**src/rtl/ex_mem_pkg.sv**
```systemverilog
// Shared widths, stall bit indices and the execute->memory write-back payload for ex_mem.
package ex_mem_pkg;

  localparam int unsigned REGS_DATA_BUS        = 32;
  localparam int unsigned REGS_ADDR_BUS        = 5;
  localparam int unsigned DOUBLE_REGS_DATA_BUS = 64;
  localparam int unsigned CYCLE_BUS            = 2;
  localparam int unsigned STALL_BUS            = 6;

  localparam int unsigned STALL_EX  = 3;
  localparam int unsigned STALL_MEM = 4;

  localparam logic ENABLE  = 1'b1;
  localparam logic DISABLE = 1'b0;
  localparam logic [REGS_DATA_BUS-1:0] ZERO_WORD = '0;

  // GPR and HI/LO write-back request carried from execute into memory
  typedef struct packed {
    logic [REGS_ADDR_BUS-1:0] write_addr;
    logic                     write_enable;
    logic [REGS_DATA_BUS-1:0] write_data;
    logic                     write_hilo_enable;
    logic [REGS_DATA_BUS-1:0] write_hi_data;
    logic [REGS_DATA_BUS-1:0] write_lo_data;
  } wb_req_t;

endpackage

```
**src/rtl/ex_mem_hilo_acc_reg.sv**
```systemverilog
// Partial-product and step register for two-cycle MADD/MSUB; clear has priority over capture.
module hilo_acc_reg
  import ex_mem_pkg::*;
(
  input  logic                            clock,
  input  logic                            reset,
  input  logic                            capture,
  input  logic                            clear,
  input  logic [DOUBLE_REGS_DATA_BUS-1:0] in_result,
  input  logic [CYCLE_BUS-1:0]            in_cycle,
  output logic [DOUBLE_REGS_DATA_BUS-1:0] result,
  output logic [CYCLE_BUS-1:0]            cycle
);

  always_ff @(posedge clock or negedge reset) begin
    if (!reset) begin
      result <= {ZERO_WORD, ZERO_WORD};
      cycle  <= '0;
    end else if (clear) begin
      result <= {ZERO_WORD, ZERO_WORD};
      cycle  <= '0;
    end else if (capture) begin
      result <= in_result;
      cycle  <= in_cycle;
    end
  end

endmodule

```
**src/rtl/ex_mem.sv**
```systemverilog
// Execute->memory pipeline register with stall/bubble/flush handling.
// Define MULTICYCLE_ACC_EN to build the MADD/MSUB partial-result accumulator.
module ex_mem
  import ex_mem_pkg::*;
(
  input  logic                            clock,
  input  logic                            reset,
  input  logic [STALL_BUS-1:0]            stall,
  input  logic                            flush,
  input  logic [REGS_ADDR_BUS-1:0]        ex_write_addr,
  input  logic                            ex_write_enable,
  input  logic [REGS_DATA_BUS-1:0]        ex_write_data,
  input  logic                            ex_write_hilo_enable,
  input  logic [REGS_DATA_BUS-1:0]        ex_write_hi_data,
  input  logic [REGS_DATA_BUS-1:0]        ex_write_lo_data,
  input  logic [DOUBLE_REGS_DATA_BUS-1:0] ex_current_result,
  input  logic [CYCLE_BUS-1:0]            ex_current_cycle,
  output logic [REGS_ADDR_BUS-1:0]        mem_write_addr,
  output logic                            mem_write_enable,
  output logic [REGS_DATA_BUS-1:0]        mem_write_data,
  output logic                            mem_write_hilo_enable,
  output logic [REGS_DATA_BUS-1:0]        mem_write_hi_data,
  output logic [REGS_DATA_BUS-1:0]        mem_write_lo_data,
  output logic [DOUBLE_REGS_DATA_BUS-1:0] last_result,
  output logic [CYCLE_BUS-1:0]            last_cycle
);

  wb_req_t ex_req_c;
  wb_req_t req;
  logic    bubble_c;
  logic    hold_c;

  // Execute held while memory runs -> bubble; memory held (legal or not) -> freeze
  assign bubble_c = (stall[STALL_EX] == ENABLE) && (stall[STALL_MEM] == DISABLE);
  assign hold_c   = (stall[STALL_MEM] == ENABLE);

  assign ex_req_c = '{write_addr:        ex_write_addr,
                      write_enable:      ex_write_enable,
                      write_data:        ex_write_data,
                      write_hilo_enable: ex_write_hilo_enable,
                      write_hi_data:     ex_write_hi_data,
                      write_lo_data:     ex_write_lo_data};

  always_ff @(posedge clock or negedge reset) begin
    if (!reset) begin
      req <= '0;
    end else if (flush || bubble_c) begin
      req <= '0;
    end else if (!hold_c) begin
      req <= ex_req_c;
    end
  end

  assign mem_write_addr        = req.write_addr;
  assign mem_write_enable      = req.write_enable;
  assign mem_write_data        = req.write_data;
  assign mem_write_hilo_enable = req.write_hilo_enable;
  assign mem_write_hi_data     = req.write_hi_data;
  assign mem_write_lo_data     = req.write_lo_data;

`ifdef MULTICYCLE_ACC_EN
  logic acc_clear_c;
  logic unused_stall_c;

  // Advancing finishes any multi-cycle op, so the next one starts from step 0
  assign acc_clear_c    = flush || (!stall[STALL_EX] && !stall[STALL_MEM]);
  assign unused_stall_c = ^{stall[STALL_BUS-1], stall[STALL_EX-1:0]};

  hilo_acc_reg u_hilo_acc_reg (
    .clock     (clock),
    .reset     (reset),
    .capture   (bubble_c),
    .clear     (acc_clear_c),
    .in_result (ex_current_result),
    .in_cycle  (ex_current_cycle),
    .result    (last_result),
    .cycle     (last_cycle)
  );
`else
  logic unused_acc_c;

  assign last_result  = {ZERO_WORD, ZERO_WORD};
  assign last_cycle   = '0;
  assign unused_acc_c = ^{ex_current_result, ex_current_cycle,
                          stall[STALL_BUS-1], stall[STALL_EX-1:0]};
`endif

endmodule

```
**config.mk**
```make
export PLATFORM = ihp-sg13g2
export DESIGN_NAME = ex_mem
export DESIGN_NICKNAME = d
export VERILOG_FILES = /design/src/rtl/ex_mem_pkg.sv /design/src/rtl/ex_mem_hilo_acc_reg.sv /design/src/rtl/ex_mem.sv
export SDC_FILE = /design/constraint.sdc
export NUM_CORES = 1
export LEC_CHECK = 0
export ABC_CLOCK_PERIOD_IN_PS = 800
export BUFFER_PORTS_ARGS = -buffer_cell sg13g2_buf_2
export CORE_ASPECT_RATIO = 1.1
export CORE_MARGIN = 35
export CORE_UTILIZATION = 40
export CTS_BUF_LIST = sg13g2_buf_16
export DETAILED_ROUTE_END_ITERATION = 7
export GPL_TIMING_DRIVEN = 1
export PLACE_DENSITY = 0.8
export SYNTH_ARGS = -nofsm -noshare
export SYNTH_HDL_FRONTEND = slang
export SYNTH_SLANG_ARGS = --single-unit
```
**constraint.sdc**
```tcl
create_clock -name clock -period 0.8 [get_ports clock]
set_clock_uncertainty 0.1 [all_clocks]
set_input_delay 0.12 -clock clock [delete_from_list [all_inputs] [get_ports clock]]
set_output_delay 0.12 -clock clock [all_outputs]
set_load 0.02 [all_outputs]
```
==> results of run 1 <==
[path summary, 6_finish.rpt]
| kind | to | slack (ns) | depth (start not counted) |
|---|---|---|---|
| max | mem_write_lo_data[7] | 0.0007 | 4 |
| min | mem_write_hi_data[8] | 0.01 | 3 |
| max reg2reg | mem_write_lo_data[7] | 0.16 | 2 |
| min reg2reg | mem_write_hi_data[16] | 0.19 | 2 |
| max in group asynchronous | mem_write_hi_data[22] | 0.11 | 4 |
| min in group asynchronous | mem_write_lo_data[29] | 0.14 | 2 |
[report_power, final]
part           internal [mW]  switching (mW)
clock network           3.10            1.52
logic                  0.962           0.846
registers               7.21          0.0713
[per-stage QoR]
stage | setup WS [ns] | util [%]
floorplan | -0.03128 | -
global placement | -0.1284 | 53.63
detailed placement | -0.2212 | 53.69
CTS | 0.01089 | 64.57
global route | 0.0009736 | 64.73
finish | 0.0006969 | 64.73
[layer usage]
metal	routed length, µm	vias to the layer above	track usage, %
Metal2	17760	2517	21.27
Metal4	853	0	0.1527
Metal3	14540	143	13.26
Metal5	0	-	0
Metal1	-	2558	-
[registers in the layout (all words and copies together) (netlist names)]
name,flops
mem_write_lo_data,32
mem_write_data,32
mem_write_hi_data,32
mem_write_hilo_enable,1
mem_write_enable,1
mem_write_addr,5
[cell type report]
cell class	count	area (µm²)	area share [%]
Clock buffer	17	771.1	5.251
Clock inverter	9	48.99	0.3336
Tie cell	66	479.0	3.262
Multi-Input combinational cell	310	3188	21.71
Sequential cell	103	5046	34.36
Timing Repair Buffer	436	5153	35.09
[timing repair]
action | CTS | global route
setup endpoints to repair | 0 | 23
endpoints found under the hold margin | 101 | 0
hold buffers | 101 | 0
gates resized for setup | 0 | 7
setup buffers | 0 | 0
[logic make-up after synthesis]
family          share of synthesized area [%]
compound gates                          9.860
buf+inv                                 13.06
flops                                   53.25
other cells                           0.07658
simple gates                            23.76
[cell usage in the layout, fill, tap and decap left out]
cell | netlist | routed
buf_16 | 8 | 19
dfrbpq_1 | 103 | 103
tielo | 1 | 66
or2_2 | 0 | 1
buf_2 | 15 | 240
dlygate4sd3_1 | 0 | 101
buf_4 | 5 | 21
inv_1 | 0 | 9
nand3b_1 | 103 | 103
buf_8 | 3 | 25
buf_1 | 82 | 47
o21ai_1 | 103 | 103
nand2b_1 | 103 | 103
[critical path, delay by kind of cell]
kind / cells / cell delay (ns)
AO/OA/AOI/OAI: 1 / 0.12
buffers and inverters: 2 / 0.45
AND/OR/NAND/NOR: 1 / 0.08
==> flow_summary.json, run 1 <==
{
  "run_status": "complete, but fails checks",
  "violations": "fanout limit",
  "slowest_stage": "dlygate4sd3_1",
  "drive_gt1_share_pct": 32.52,
  "clock.fmax_mhz": 1251,
  "gp_congestion": 0.6114,
  "final_cells": 941,
  "ys_seq_area_share_pct": 53.25,
  "cellLeakagePower_nw": 662.0,
  "hp-class": "in2reg",
  "netlist_top_cells_count": "103 x dfrbpq_1, 103 x nand2b_1, 103 x nand3b_1, 103 x o21ai_1, 82 x buf_1",
  "synth_top_area_share_pct": 53.25,
  "synth_flop_cell": "dfrbpq_1",
  "clk_latency_ns": 0.21,
  "p_per_area_nw_per_um2": 933.9,
  "ys_warn_count": 1,
  "critPathArrivalTime_ns": 0.77,
  "h-tree-depth": 4,
  "synthTopCellsByArea": "dfrbpq_1 53%, nand3b_1 14%, nand2b_1 9.9%, o21ai_1 9.9%, buf_1 6.3%",
  "end_kind": "flop",
  "hold_ws_ns": 0.01245,
  "place_area_um2": 12180,
  "drc": 0,
  "taps": 0,
  "tns_ns": 0,
  "clk_pin_slew_worst_paths_ns": 0.03,
  "cpPeakStageDelay_ns": 0.37,
  "period_minus_slack_ns": 0.7993,
  "vias": 5218,
  "die_area_um2": 50160,
  "hpwl_um": 24380,
  "rsz0062_at_grt": "no",
  "fanout_violations": 1,
  "die_h_um": 231.4,
  "num-nets-final": 1112,
  "crit_start": "ex_write_lo_data[7]",
  "clockBufferDepth": 2,
  "diodes": 0,
  "row_count": 41,
  "design_area_um2": 14690,
  "finalHoldViolCount": 0,
  "ant_nets": 0,
  "synthToLayoutAreaGrowth_pct": 54.97,
  "ys_types": 11,
  "synth_area_leader_cell": "dfrbpq_1",
  "worstSetupPathType": "in2reg",
  "cts_root_buf": "buf_16",
  "worst_pin_slew_ns": 0.1701,
  "post-route-period-util_pct": 99.91,
  "hp-start": "ex_write_hi_data[8]",
  "worstPathRequired_ns": 0.77,
  "antenna_found_initial": 0,
  "drtIter0Drc": 263,
  "core_um2": 22690,
  "dpl.cell_count": 814,
  "p_total_mw": 13.71,
  "nFillCells": 996,
  "fp.dieW_um": 216.8,
  "cp_cell_sequence": "dlygate4sd3_1 > buf_2 > nand2b_1 > o21ai_1",
  "dr.pass1.iters": 4,
  "cts.sinks": 103,
  "cts_tree": "built",
  "grt_pass1_wl_um": 46240,
  "syn_inst": 527,
  "wl_um": 33150,
  "grt_max_degree": 17,
  "cts_buffers": 17,
  "synth_area_um2": 9477,
  "io_pins": 347,
  "synth_seq_cells": 103,
  "port_buffers": 210,
  "via_per_inst": 5.545,
  "grt_pass1_vias": 5374,
  "startpoint_type": "primary input",
  "setup_viol": 0,
  "worstReg2RegStart": "mem_write_lo_data[7]",
  "initial_core_util_pct": 41.77,
  "routedWlPerCell_um": 35.23,
  "grt_use_total_pct": 8.463,
  "critPathMaxFanout": 1,
  "drv_slew": 0,
  "grt_overflow": 0,
  "avgSynthCellArea_um2": 17.98,
  "ir_drop_v": 0.02754,
  "cap_violations": 0,
  "relSlewSlack_pct": 93.22
}
Note: power is estimated with default switching activity, not from simulation.
==> run 2, diff against run 1 <==
--- a/config.mk
+++ b/config.mk
@@ -5,15 +5,17 @@
 export SDC_FILE = /design/constraint.sdc
 export NUM_CORES = 1
 export LEC_CHECK = 0
+export ABC_AREA = 1
 export ABC_CLOCK_PERIOD_IN_PS = 800
 export BUFFER_PORTS_ARGS = -buffer_cell sg13g2_buf_2
 export CORE_ASPECT_RATIO = 1.1
 export CORE_MARGIN = 35
 export CORE_UTILIZATION = 40
 export CTS_BUF_LIST = sg13g2_buf_16
+export CTS_CLUSTER_DIAMETER = 60
 export DETAILED_ROUTE_END_ITERATION = 7
 export GPL_TIMING_DRIVEN = 1
-export PLACE_DENSITY = 0.8
+export PLACE_DENSITY = 0.74
 export SYNTH_ARGS = -nofsm -noshare
 export SYNTH_HDL_FRONTEND = slang
 export SYNTH_SLANG_ARGS = --single-unit
==> run 2 against run 1 <==
The flow still finishes with violations (fanout limit). Critical path depth fell by 3. Clock-buffer cell count did not move. First-iteration DRC count fell by 6.5%. Sequential cell count did not move. Worst setup slack improved by 0.049 ns. Fmax rose by 6.5%. Combinational power fell by 9.9%. Final cell count rose by 14%. Register-to-register slack improved by 0.08 ns. Sequential power barely moved.
==> flow_summary.json, run 2 <==
{
  "ir_drop_v": 0.009162,
  "synth_area_um2": 10820,
  "io_pins": 347,
  "syn_inst": 733,
  "post-route-period-util_pct": 93.85,
  "routedWlPerCell_um": 27.50,
  "diodes": 0,
  "setup_viol": 0,
  "cts_root_buf": "buf_16",
  "synth_flop_cell": "dfrbpq_1",
  "cpPeakStageDelay_ns": 0.19,
  "h-tree-depth": 4,
  "period_minus_slack_ns": 0.7508,
  "clk_pin_slew_worst_paths_ns": 0.03,
  "synth_seq_cells": 103,
  "clock.fmax_mhz": 1332,
  "critical_path_depth": 1,
  "taps": 0,
  "cap_violations": 0,
  "via_per_inst": 4.781,
  "num-nets-final": 1245,
  "drv_slew": 0,
  "clk_latency_ns": 0.21,
  "worst_pin_slew_ns": 0.1357,
  "cp_num_buf_inv": 1,
  "netlist_top_cells_count": "136 x nand2_1, 103 x dfrbpq_1, 103 x inv_1, 103 x nand3_1, 70 x nand2_2",
  "worstSetupPathType": "reg2out",
  "ys_types": 14,
  "slowest_stage": "dfrbpq_1",
  "gp_congestion": 0.5907,
  "final_common_cell": "buf_2",
  "crit_family": "flip-flops",
  "hp-class": "in2reg",
  "p_per_area_nw_per_um2": 918.9,
  "dpl.cell_count": 1025,
  "grt_max_degree": 17,
  "hpwl_um": 25050,
  "r2r_cells": 2,
  "cellLeakagePower_nw": 830.0,
  "port_buffers": 210,
  "final_cells": 1074,
  "vias": 5135,
  "relSlewSlack_pct": 94.59,
  "row_count": 44,
  "startpoint_type": "flop",
  "rsz0062_at_grt": "no",
  "fp.dieW_um": 226.8,
  "die_h_um": 242.5,
  "initial_core_util_pct": 41.56,
  "drtIter0Drc": 246,
  "final_util_pct": 56.55,
  "design_area_um2": 14720,
  "critPathMaxFanout": 2,
  "swShare_pct": 18.22,
  "drive_gt1_share_pct": 39.39,
  "grt_pass1_wl_um": 41690,
  "cts.sinks": 103,
  "violations": "fanout limit",
  "power_frac_clock_pct": 34.1,
  "die_area_um2": 54990,
  "synth_top_area_share_pct": 46.65,
  "p_int_mw": 11.06,
  "wl_um": 29540,
  "antenna_found_initial": 0,
  "clockBufferDepth": 2,
  "run_status": "complete, but fails checks",
  "pwr-share-seq_pct": 53.8,
  "worstPathRequired_ns": 0.58,
  "synth_area_leader_cell": "dfrbpq_1",
  "cp_cell_sequence": "buf_2",
  "yosysMostFrequentCell": "nand2_1",
  "drc": 0,
  "critPathArrivalTime_ns": 0.53,
  "place_ws_ns": -0.2740,
  "final_cell_mix": "239 x buf_2, 136 x nand2_1, 112 x inv_1",
  "ys_warn_count": 1,
  "setup_slack_ns": 0.04922,
  "fanout_violations": 1,
  "ant_nets": 0,
  "combPwrFrac_pct": 12.1,
  "grt_overflow": 0,
  "grt_pass1_vias": 5469,
  "synthToLayoutAreaGrowth_pct": 36.07,
  "synthTopCellsByArea": "dfrbpq_1 47%, nand2_1 9.1%, nand3_1 8.6%, nand2_2 7.0%, buf_8 5.5%",
  "finalHoldViolCount": 0,
  "dr.pass1.iters": 4,
  "ys_seq_area_share_pct": 46.65,
  "cts_buffers": 17,
  "avgSynthCellArea_um2": 14.76,
  "core_um2": 26030,
  "place_area_um2": 13500,
  "hold_ws_ns": 0.02291,
  "p_switching_mw": 2.464,
  "grt_use_total_pct": 6.947,
  "cts_tree": "built",
  "end_kind": "output port",
  "min_path_cells": 5
}
run 2: power by group through the flow:
stage	Clock, mW	Sequential, mW	Combinational, mW
after floorplan	0	7.43	0.819
after global placement	0	7.33	1.52
after detailed placement	0	7.33	1.54
after CTS	4.71	7.28	1.60
after global routing	4.88	7.29	1.78
final	4.61	7.28	1.63
run 2: logic make-up (layout without fill, tap and decap cells):
family                 after synthesis  after routing  share of synthesized area, %
and+or+nand+nor                    413            413                         33.06
DFF                                103            103                         46.65
buffers and inverters              216            492                         20.21
other                                1             66                       0.06710
run 2: routing by layer:
metal / wire length, µm / part of all wire [%] / vias to the layer above / track usage (%)
Metal1: - / - / 2816 / -
Metal2: 16160 / 55 / 2253 / 17.17
Metal3: 12960 / 44 / 64 / 11.12
Metal4: 411 / 1.4 / 2 / 0.1174
Metal5: 3 / 0.010 / - / 0
run 2: path summary, 6_finish.rpt:
| check | slack, ns | to | startpoint |
|---|---|---|---|
| hold / removal | 0.02 | mem_write_addr[1] | ex_write_addr[1] |
| min in group asynchronous | 0.16 | mem_write_hi_data[13] | reset |
| hold reg to reg | 0.20 | mem_write_hi_data[15] | mem_write_hi_data[15] |
| setup reg to reg | 0.24 | mem_write_lo_data[0] | mem_write_lo_data[0] |
| setup / recovery | 0.05 | mem_write_hi_data[21] | mem_write_hi_data[21] |
| max in group asynchronous | 0.24 | mem_write_hi_data[2] | reset |
run 2: final cells by class:
type / instances / area, µm²
clock buffer: 17 / 771.1
inverter: 104 / 567.9
sequential: 103 / 5046
clock inverter: 9 / 48.99
tie: 66 / 479.0
fill: 1406 / 11310
multi-input combinational: 413 / 3576
timing repair buffer: 362 / 4228
run 2: what timing repair did:
action | 4_1_cts | 5_1_grt
setup endpoints to repair | 4 | 2
hold buffers | 21 | 2
pin swaps | 0 | 0
cloned | 0 | 0
gates resized for setup | 1 | 3
endpoints found under the hold margin | 21 | 2
setup buffers | 0 | 0
run 2: metrics by stage:
step / power (mW) / TNS, ns
floorplan: 8.249 / 0
global placement: 8.848 / -6.413
global route: 13.95 / 0
CTS: 13.59 / 0
detailed placement: 8.866 / -8.050
finish: 13.52 / 0
run 2: worst register-to-register path: cells and delay by family, from the launching register on:
family           cells  stage delay, ns
flip-flops           1            0.19
AND/OR/NAND/NOR      2            0.14
==> run 3, diff against run 2 <==
--- a/config.mk
+++ b/config.mk
@@ -5,17 +5,16 @@
 export SDC_FILE = /design/constraint.sdc
 export NUM_CORES = 1
 export LEC_CHECK = 0
-export ABC_AREA = 1
 export ABC_CLOCK_PERIOD_IN_PS = 800
 export BUFFER_PORTS_ARGS = -buffer_cell sg13g2_buf_2
 export CORE_ASPECT_RATIO = 1.1
 export CORE_MARGIN = 35
-export CORE_UTILIZATION = 40
+export CORE_UTILIZATION = 41
 export CTS_BUF_LIST = sg13g2_buf_16
 export CTS_CLUSTER_DIAMETER = 60
 export DETAILED_ROUTE_END_ITERATION = 7
 export GPL_TIMING_DRIVEN = 1
-export PLACE_DENSITY = 0.74
+export PLACE_DENSITY = 0.78
 export SYNTH_ARGS = -nofsm -noshare
 export SYNTH_HDL_FRONTEND = slang
 export SYNTH_SLANG_ARGS = --single-unit
==> run 3 against run 2 <==
The flow still finishes with violations (fanout limit). Clock-buffer cell count did not move. Global-route usage increased by 1.7 points. Sequential share of layout area up 0.49 points. Core utilization increased by 8.3 points. Sequential cell count unchanged. Fmax is 4.5% lower. Final cell count down 13%. Combinational power up 9%. Critical path depth rose by 4.
==> flow_summary.json, run 3 (same netlist as run 1, synthesis figures left out) <==
{
  "worstReg2RegStart": "mem_write_data[1]",
  "via_per_inst": 5.595,
  "p_total_mw": 13.71,
  "end_kind": "flop",
  "worstPathRequired_ns": 0.76,
  "die_h_um": 229.5,
  "clockBufferDepth": 2,
  "run_status": "complete, but fails checks",
  "drive_gt1_share_pct": 31.83,
  "design_area_um2": 14520,
  "reg2reg_slack_ns": 0.11,
  "fp.dieW_um": 215.0,
  "relSlewSlack_pct": 93.69,
  "hp-class": "in2reg",
  "startpoint_type": "primary input",
  "drc": 0,
  "antenna_found_initial": 0,
  "final_common_cell": "buf_2",
  "p_per_area_nw_per_um2": 944.4,
  "drv_slew": 0,
  "num-nets-final": 1101,
  "crit_start": "stall[4]",
  "critPathArrivalTime_ns": 0.75,
  "cts_root_buf": "buf_16",
  "post-route-period-util_pct": 98.23,
  "initial_core_util_pct": 42.32,
  "cap_violations": 0,
  "cp_common_cell": "buf_4",
  "die_area_um2": 49320,
  "wl_um": 33410,
  "cts_buffers": 17,
  "cp_cell_sequence": "buf_2 > or2_1 > buf_4 > buf_4 > o21ai_1",
  "r2r_cells": 2,
  "drtIter0Drc": 391,
  "final_util_pct": 64.84,
  "worst_pin_slew_ns": 0.1582,
  "cts_setup_buffers": 0,
  "setup_viol": 0,
  "routedWlPerCell_um": 35.93,
  "clk_latency_ns": 0.21,
  "violations": "fanout limit",
  "cts.sinks": 103,
  "nFillCells": 999,
  "period_minus_slack_ns": 0.7858,
  "place_area_um2": 12050,
  "grt_use_total_pct": 8.617,
  "ant_nets": 0,
  "taps": 0,
  "multi_input_area_um2": 3186,
  "row_count": 41,
  "grt_max_degree": 17,
  "place_ws_ns": -0.1594,
  "slowest_stage": "or2_1",
  "critPathMaxFanout": 8,
  "regArea_um2": 5049,
  "final_cell_mix": "231 x buf_2, 103 x nand2b_1, 103 x nand3b_1, 103 x o21ai_1, 101 x dfrbpq_1",
  "critPathCapture": "mem_write_data[15]",
  "worstSetupPathType": "in2reg",
  "grt_overflow": 0,
  "gp_congestion": 0.6195,
  "io_pins": 347,
  "core_um2": 22390,
  "grt_pass1_vias": 5245,
  "synthToLayoutAreaGrowth_pct": 53.21,
  "cpPeakStageDelay_ns": 0.16,
  "cts_tree": "built",
  "clk_pin_slew_worst_paths_ns": 0.03,
  "grt_pass1_wl_um": 45380,
  "clock.fmax_mhz": 1273,
  "hpwl_um": 24290,
  "r2r_end": "mem_write_data[1]",
  "ir_drop_v": 0.01304,
  "setup_slack_ns": 0.01420,
  "fanout_violations": 1,
  "dr.pass1.iters": 5,
  "vias": 5203,
  "port_buffers": 210,
  "h-tree-depth": 4,
  "finalHoldViolCount": 0,
  "cellLeakagePower_nw": 647.1,
  "diodes": 0
}
[run 3: per-stage QoR]
step	instances	setup TNS [ns]	hold slack [ns]
after floorplan	592	-2.188	0.1170
after global routing	930	-0.01607	0.01123
final	930	0	0.01374
after CTS	932	0	0.002359
after detailed placement	808	-11.34	0.1843
after global placement	808	-10.98	0.1796
[run 3: metal layers]
layer   share of wire [%]  global-route usage (%)  vias to the layer above  wire [µm]
Metal1                  -                       -                     2526          -
Metal2                 50                   21.11                     2454      16820
Metal3                 45                   13.66                      223      15090
Metal4                4.5                  0.5156                        0       1500
Metal5                  0                       0                        -          0
[run 3: worst min-delay path by stage]
stage / startpoint / to / slack, ns / depth (start not counted)
floorplan: reset / mem_write_addr[0] / 0.12 / 0
global placement: mem_write_hi_data[29] / mem_write_hi_data[29] / 0.18 / 2
detailed placement: mem_write_addr[3] / mem_write_addr[3] / 0.18 / 2
CTS: ex_write_data[1] / mem_write_data[1] / 0.002 / 3
global route: ex_write_data[28] / mem_write_data[28] / 0.01 / 3
finish: ex_write_data[28] / mem_write_data[28] / 0.01 / 3
[run 3: area by class of cell]
class / count / area share [%]
Multi-Input combinational cell: 310 / 21.94
Sequential cell: 103 / 34.78
Clock buffer: 17 / 5.311
Tie cell: 66 / 3.299
Timing Repair Buffer: 425 / 34.33
Clock inverter: 9 / 0.3374
[run 3: power by group]
group,internal (mW),switching (mW)
clock network,3.10,1.54
logic,0.932,0.848
registers,7.21,0.0729
[run 3: worst max-delay path: cells and delay by family]
family,cells,cell delay (ns)
buffers and inverters,3,0.31
and+or+nand+nor,1,0.16
AOI/OAI and AO/OA,1,0.15
[run 3: what timing repair did]
item                                    in CTS  in global routing
endpoints found under the setup margin       0                 11
resized for setup                            0                 12
hold buffers                                98                  0
endpoints found under the hold margin       98                  0
